File: src/rtl/pwm_pkg.sv
// Shared constants and helpers for the PWM output driver and the SPI register block.
// Register addresses must stay in step with the SPI peripheral's decoder.
package pwm_pkg;

  localparam int unsigned PWM_CNT_W = 8;
  localparam int unsigned NUM_CH    = 16;

  localparam logic [PWM_CNT_W-1:0] DUTY_FULL = 8'hFF;

  localparam logic [7:0] ADDR_EN_OUT_7_0  = 8'h00;
  localparam logic [7:0] ADDR_EN_OUT_15_8 = 8'h01;
  localparam logic [7:0] ADDR_EN_PWM_7_0  = 8'h02;
  localparam logic [7:0] ADDR_EN_PWM_15_8 = 8'h03;
  localparam logic [7:0] ADDR_PWM_DUTY    = 8'h04;

  typedef logic [PWM_CNT_W-1:0] pwm_cnt_t;
  typedef logic [NUM_CH-1:0]    ch_mask_t;

  // Full-scale duty is special-cased so 0xFF stays high through count 255 and across the wrap.
  function automatic logic pwm_compare(input pwm_cnt_t cnt, input pwm_cnt_t duty);
    return (duty == DUTY_FULL) || (cnt < duty);
  endfunction

endpackage

File: src/rtl/pwm_timebase.sv
// PWM timebase: prescaler plus 8-bit period counter.
// tick marks the last prescaler cycle of a count; wrap marks the last cycle of a period.
module pwm_timebase
  import pwm_pkg::*;
#(
  parameter int unsigned PRESCALE = 13
) (
  input  logic     clk,
  input  logic     rst_n,
  output pwm_cnt_t pwm_cnt,
  output logic     tick,
  output logic     wrap
);

  if (PRESCALE < 1) begin : g_bad_prescale
    $error("pwm_timebase: PRESCALE must be >= 1");
  end

  localparam int unsigned PRE_W = (PRESCALE > 1) ? $clog2(PRESCALE) : 1;
  localparam logic [PRE_W-1:0] PRE_MAX = PRE_W'(PRESCALE - 1);
  localparam pwm_cnt_t CNT_MAX = '1;

  logic [PRE_W-1:0] pre_cnt_q, pre_cnt_d;
  pwm_cnt_t         pwm_cnt_q, pwm_cnt_d;

  // With PRESCALE = 1 the prescaler is a constant 0 and tick is high every cycle.
  assign tick = (pre_cnt_q == PRE_MAX);
  assign wrap = tick & (pwm_cnt_q == CNT_MAX);

  always_comb begin
    pre_cnt_d = pre_cnt_q + PRE_W'(1);
    pwm_cnt_d = pwm_cnt_q;
    if (tick) begin
      pre_cnt_d = '0;
      pwm_cnt_d = pwm_cnt_q + PWM_CNT_W'(1);
    end
  end

  always_ff @(posedge clk or negedge rst_n) begin
    if (!rst_n) begin
      pre_cnt_q <= '0;
      pwm_cnt_q <= '0;
    end else begin
      pre_cnt_q <= pre_cnt_d;
      pwm_cnt_q <= pwm_cnt_d;
    end
  end

  assign pwm_cnt = pwm_cnt_q;

endmodule

File: src/rtl/pwm_output_driver.sv
// Drives 16 chip outputs as static levels or a shared 8-bit PWM waveform.
// Duty is shadowed to the period boundary so register writes never cut a period short.
module pwm_output_driver
  import pwm_pkg::*;
#(
  parameter int unsigned PRESCALE  = 13,
  parameter bit          DUTY_SYNC = 1'b1
) (
  input  logic                 clk,
  input  logic                 rst_n,
  input  logic [7:0]           en_reg_out_7_0,
  input  logic [7:0]           en_reg_out_15_8,
  input  logic [7:0]           en_reg_pwm_7_0,
  input  logic [7:0]           en_reg_pwm_15_8,
  input  logic [PWM_CNT_W-1:0] pwm_duty_cycle,
  output logic [NUM_CH-1:0]    out,
  output logic                 period_start
);

  ch_mask_t en_out, en_pwm;
  pwm_cnt_t pwm_cnt;
  logic     tick, wrap;
  logic     unused_tick;

  pwm_cnt_t duty_shadow_q, duty_shadow_d;
  logic     period_start_q;
  ch_mask_t out_q, out_d;
  logic     pwm_level;

  assign en_out = {en_reg_out_15_8, en_reg_out_7_0};
  assign en_pwm = {en_reg_pwm_15_8, en_reg_pwm_7_0};

  pwm_timebase #(
    .PRESCALE (PRESCALE)
  ) u_timebase (
    .clk     (clk),
    .rst_n   (rst_n),
    .pwm_cnt (pwm_cnt),
    .tick    (tick),
    .wrap    (wrap)
  );

  // Only wrap is needed here; tick is kept on the timebase for other consumers.
  assign unused_tick = tick;

  always_comb begin
    duty_shadow_d = duty_shadow_q;
    if (!DUTY_SYNC || wrap) begin
      duty_shadow_d = pwm_duty_cycle;
    end
  end

  assign pwm_level = pwm_compare(pwm_cnt, duty_shadow_q);

  // Enables act on the next clock; only the PWM level is period-aligned.
  always_comb begin
    out_d = en_out & (~en_pwm | {NUM_CH{pwm_level}});
  end

  always_ff @(posedge clk or negedge rst_n) begin
    if (!rst_n) begin
      duty_shadow_q  <= '0;
      period_start_q <= 1'b0;
      out_q          <= '0;
    end else begin
      duty_shadow_q  <= duty_shadow_d;
      period_start_q <= wrap;
      out_q          <= out_d;
    end
  end

  assign out          = out_q;
  assign period_start = period_start_q;

endmodule

File: config.mk
export PLATFORM = asap7
export DESIGN_NAME = pwm_output_driver
export DESIGN_NICKNAME = d
export VERILOG_FILES = /design/src/rtl/pwm_pkg.sv /design/src/rtl/pwm_timebase.sv /design/src/rtl/pwm_output_driver.sv
export SDC_FILE = /design/constraint.sdc
export NUM_CORES = 1
export LEC_CHECK = 0
export ABC_CLOCK_PERIOD_IN_PS = 680
export CAP_MARGIN = 20
export CELL_PAD_IN_SITES_DETAIL_PLACEMENT = 0
export CELL_PAD_IN_SITES_GLOBAL_PLACEMENT = 1
export CORE_MARGIN = 1.2
export CORE_UTILIZATION = 55
export CORNER = WC
export DETAILED_ROUTE_END_ITERATION = 8
export DONT_BUFFER_PORTS = 1
export PLACE_DENSITY = 0.93
export SYNTH_ARGS = -nofsm -noshare
export SYNTH_HDL_FRONTEND = slang
export SYNTH_SLANG_ARGS = --single-unit
File: constraint.sdc
# times in ps, capacitances in fF
create_clock -name clk -period 680 [get_ports clk]
set_input_delay 0 -clock clk [delete_from_list [all_inputs] [get_ports clk]]
set_output_delay 0 -clock clk [all_outputs]
set_load 2 [all_outputs]
# Yosys cells after proc, flatten, opt, wreduce, memory -nomap -nowiden
# Index checks and enable logic that the tools add are counted.
# word_totals
input_bits	42
ff_bits	37
elab_cells	17
# op_classes
n_eq_ne	3
muxes	1
n_lt_le_gt_ge	1
bitwise	4
n_reduce_logical	1
add_sub_neg	2
# ops
op	n
16-bit AND	1
8-bit == test, second input constant	2
16-bit inverter	1
16-bit bitwise OR	1
8-bit by 1-bit adder with 8-bit output, second input constant	1
8-bit < comparator	1
4-bit by 1-bit adder with 4-bit output, second input constant	1
4-bit == test, second input constant	1
4-bit two-way mux	1
1-bit AND	1
1-bit logical OR	1

# Depth between registers and ports, before layout
# logic_depth
ltp_word	4
depth_mapped	9

# Hierarchy
# A second synthesis with hierarchy kept.
# unflattened
cells_unflattened	209
area_unflattened_um2	29.233
# modules_own_cells
mod	area_per_inst_um2	seq_area_each_um2	cells_per_inst	n_inst
pwm_output_driver	20.499	9.477	152	1
pwm_timebase	8.733	4.549	57	1

# Worst setup path before layout
# No wires, ideal clock.
# synth_path
kind	register -> register
startpoint	reg duty_shadow_q[1]
endpoint	reg out_q[10], in the netlist out[10]
arrival_time_ps	435.4
path_stages_with_launch	9
setup_slack_ps	212.1
required_ps	647.6
n_path_buf	3
cell_sequence	DFFASRHQNx1 OR4x1 OR5x1 BUFx6f BUFx12f NAND2x2 AO211x2 OA211x2 BUFx6f
# synth_via
elab_chain_len	4
# synth_rtl
item	line_no	rtl
start, declared	pwm_output_driver.sv:25	pwm_cnt_t duty_shadow_q, duty_shadow_d;
start signal, assigned	pwm_output_driver.sv:66	duty_shadow_q <= duty_shadow_d;
8-bit < comparator or 8-bit == test (tied branches)	pwm_pkg.sv:21	return (duty == DUTY_FULL) || (cnt < duty);
1-bit logical OR *	pwm_pkg.sv:21	
16-bit bitwise OR *	pwm_output_driver.sv:57	out_d = en_out & (~en_pwm | {NUM_CH{pwm_level}});
16-bit AND *	pwm_output_driver.sv:57	
named net out_d[10]	pwm_output_driver.sv:27	ch_mask_t out_q, out_d;
end signal, assigned	pwm_output_driver.sv:68	out_q <= out_d;
end, declared	pwm_output_driver.sv:27	
# The timed path passes the listed nets; every way through them passes the cells marked *.
# A chain may end at the register's enable or synchronous reset.

# Worst setup path after layout
# layout_path
startpoint	reg duty_shadow_q[1]
endpoint	reg out_q[10], in the netlist out[10]
# layout_via
elab_chain_len	4
# layout_rtl
item	line_no
8-bit < comparator or 8-bit == test (tied branches)	pwm_pkg.sv:21
1-bit logical OR *	pwm_pkg.sv:21
16-bit bitwise OR *	pwm_output_driver.sv:57
16-bit AND *	pwm_output_driver.sv:57
# Mark *: on every way between the ends. The rest lies on a longest branch, timed or not.

==> impl_results.md <==
- Gr ovfl total: 0
- Via density: 6.56
- Initial DRC count: 37
- RSZ-0062 raised after global routing: false
- DP HPWL: between 400 and 500 µm
- WP data arrival: between 600 and 700 ps
- Required @ worst endpoint: 737 ps
- Die span in y: 10.2 µm
- First-pass iteration count of the detailed router: 4
- Most common cell after layout, fill and taps aside: BUFx2
- Setup CP Type: reg -> reg
- Worst slew margin: 15.7%
- Peak Freq: 1650 MHz
- Most frequent cells in the layout: 121 x BUFx2, 37 x DFFASRHQNx1, 37 x TIEHIx1, 27 x INVx1, 17 x AO211x2
- CP Capture Type: flop
- Fin worst setup slack: between 70 and 80 ps
- # DRC: 0
- # port buffers: 0
- Setup bufs post-CTS: 0
- Final setup TNS: 0 ps
- Wirelength, routed: 848 µm
- Final setup viols: 0
- Min-delay worst type: in -> async
- Worst slew pin tran: 270 ps
- Share of layout cells above drive strength 1: 58.5%
- WL per Instance: 2.14 µm
- Netlist area before placement: 33.5 µm²
- Synth cell types: 31
- M3 WL post-DR: 453 µm
- Number of synthesized register bits: 37
- Status: finished, final reports clean
- Clk_skew: 8.62 ps
- M2 WL: 239 µm
- Clock-pin slew on the worst setup and hold paths: 55 ps
- First-pass GRT wire length: 1240 µm
- Synthesis Warnings: 1
- Leak pwr: 0.445 µW
- Vias in the first global route: 2436
- Peak VDD IR: 0.000613 V
- Fin crit period: 605 ps
- # IOs: 59
- Avg Cell Area, Syn: 0.163 µm²
- Max Buffers Root-to-Sink: 2
- Mapped Cells: between 200 and 250
- Row count: 28
- Post-Place Cell Area: about 34 µm²
- Maxcap violations: 0
- Design area: between 40 and 50 µm²
- H-Tree Depth: 2
- Layout area overhead: 27.6%
- Seq/Total Area, Yosys: about two fifths
- Starting Density: 57.3%
- Vias: about 2600
- # nets final: 381
- Die ar.: 104 µm²
- Clock Latency Late Sink: 81 ps
- Routed M4 length: 112 µm
- N_diodes: 0
- CTS tree: built
- Startpoint types: flop
- Largest net degree at the start of global routing: 38
- GRT Util Overall: under 10%
- Core Region: 58.4 µm²
- CTS Sinks: 37
- Root Driver: BUFx2
- Final hold viol count: 0
- Fin. max-slew vios: 0
- PD cells: 1860 nW/µm²
- Die X: between 10 and 15 µm
- Pre-CTS setup slack: 152 ps
- DRT antenna net count: 0
- CTS Buf Count: 5
- Max FO, Critical Path: 10
- Tcrit/Tclk final: 88.9%
- Gp weighted congestion: 0.524
-- final timing paths --
| check | startpoint | to | slack [ps] | cells after the start |
|---|---|---|---|---|
| max | duty_shadow_q[1] | out[10] | 75 | 8 |
| min in group clk | en_reg_out_15_8[7] | out[15] | 15 | 4 |
| min | rst_n | out[1] | 7 | 3 |
| max reg2reg | duty_shadow_q[1] | out[10] | 75 | 8 |
| min reg2reg | u_timebase.pre_cnt_q[1] | u_timebase.pre_cnt_q[1] | 126 | 1 |
| max in group asynchronous | rst_n | duty_shadow_q[5] | 610 | 3 |
-- flip-flops by register name, summed over array words and instances (netlist names) --
register / flops
duty_shadow_q: 8
out: 16
period_start: 1
u_timebase.pwm_cnt: 8
u_timebase.pre_cnt_q: 4
-- logic make-up after synthesis --
logic type      Yosys count  synth area share [%]
simple gates             46                  14.3
other cells               1                 0.131
flops                    37                  41.9
fa+ha+maj                 2                 0.784
compound gates           53                  23.9
xor+xnor                 12                  5.75
buf+inv                  55                  13.2
-- per-layer routing --
metal | vias up | part of all wire (%) | global-route usage (%)
M1 | 907 | - | -
M6 | 0 | 0 | 0
M5 | 0 | 5.0 | 3.27
M4 | 46 | 13 | 3.58
M7 | - | 0 | 0
M2 | 1383 | 28 | 18.0
M3 | 260 | 53 | 22.4
-- cell usage after synthesis --
master | number | area (µm²)
AO221x1 | 1 | 0.146
OR4x1 | 4 | 0.408
OAI21x1 | 3 | 0.350
NAND2x2 | 10 | 1.46
BUFx3 | 3 | 0.262
BUFx4f | 1 | 0.117
AND3x1 | 1 | 0.0875
INVx3 | 1 | 0.0729
OR3x1 | 3 | 0.262
NOR2x1 | 2 | 0.175
XOR2x2 | 8 | 1.28
AO21x1 | 7 | 0.612
AOI22x1 | 1 | 0.146
BUFx6f | 13 | 1.90
BUFx2 | 8 | 0.583
DFFASRHQNx1 | 37 | 14.0
OR5x1 | 4 | 0.467
OA21x2 | 6 | 0.612
MAJx2 | 2 | 0.262
AO22x1 | 1 | 0.131
AO211x2 | 17 | 3.97
AND2x2 | 8 | 0.700
BUFx12f | 1 | 0.262
NAND2x1 | 12 | 1.05
AOI211x1 | 1 | 0.175
OR2x2 | 2 | 0.175
OA211x2 | 16 | 1.87
XNOR2x2 | 4 | 0.642
INVx1 | 27 | 1.18
TIEHIx1 | 1 | 0.0437
INVx2 | 1 | 0.0583
-- critical path: stages, from the launching register on --
cell and delay, ps:
DFFASRHQNx1 128, OR4x1 67, OR5x1 121, BUFx3 85
NAND2x2 37, AO211x2 41, OA211x2 42, BUFx2 27
BUFx2 26
-- stage by stage --
step	total power [µW]	std cells	hold WS [ps]	utilization, %
after detailed placement	41.8	273	-27.3	57.6
after CTS	76.8	382	-27.4	71.4
after global placement	41.7	273	-27.2	57.6
after floorplan	43.7	242	-28.2	-
after global routing	81.9	396	5.62	73.2
final	79.6	396	6.51	73.2
-- what timing repair did --
action / 4_1_cts / 5_1_grt
resized for setup: 0 / 0
hold endpoints to repair: 61 / 5
hold buffers: 101 / 14
endpoints found under the setup margin: 0 / 0
-- where the power goes --
part / total (µW) / switching, µW / internal [µW]
Sequential: 33.8 / 0.423 / 33.3
Clock: 28.4 / 17.0 / 11.3
Combinational: 17.4 / 7.67 / 9.32
Total: 79.6 / 25.1 / 54.0
-- layout make-up --
type / count / area (µm²)
inverter: 29 / 1.31
clock inverter: 1 / 0.0729
tap: 56 / 1.63
timing repair buffer: 116 / 8.47
sequential: 37 / 14.0
multi-input combinational: 113 / 15.0
tie: 37 / 1.62
fill: 187 / 15.7
clock buffer: 7 / 0.612
Note: power is estimated with default switching activity, not from simulation.
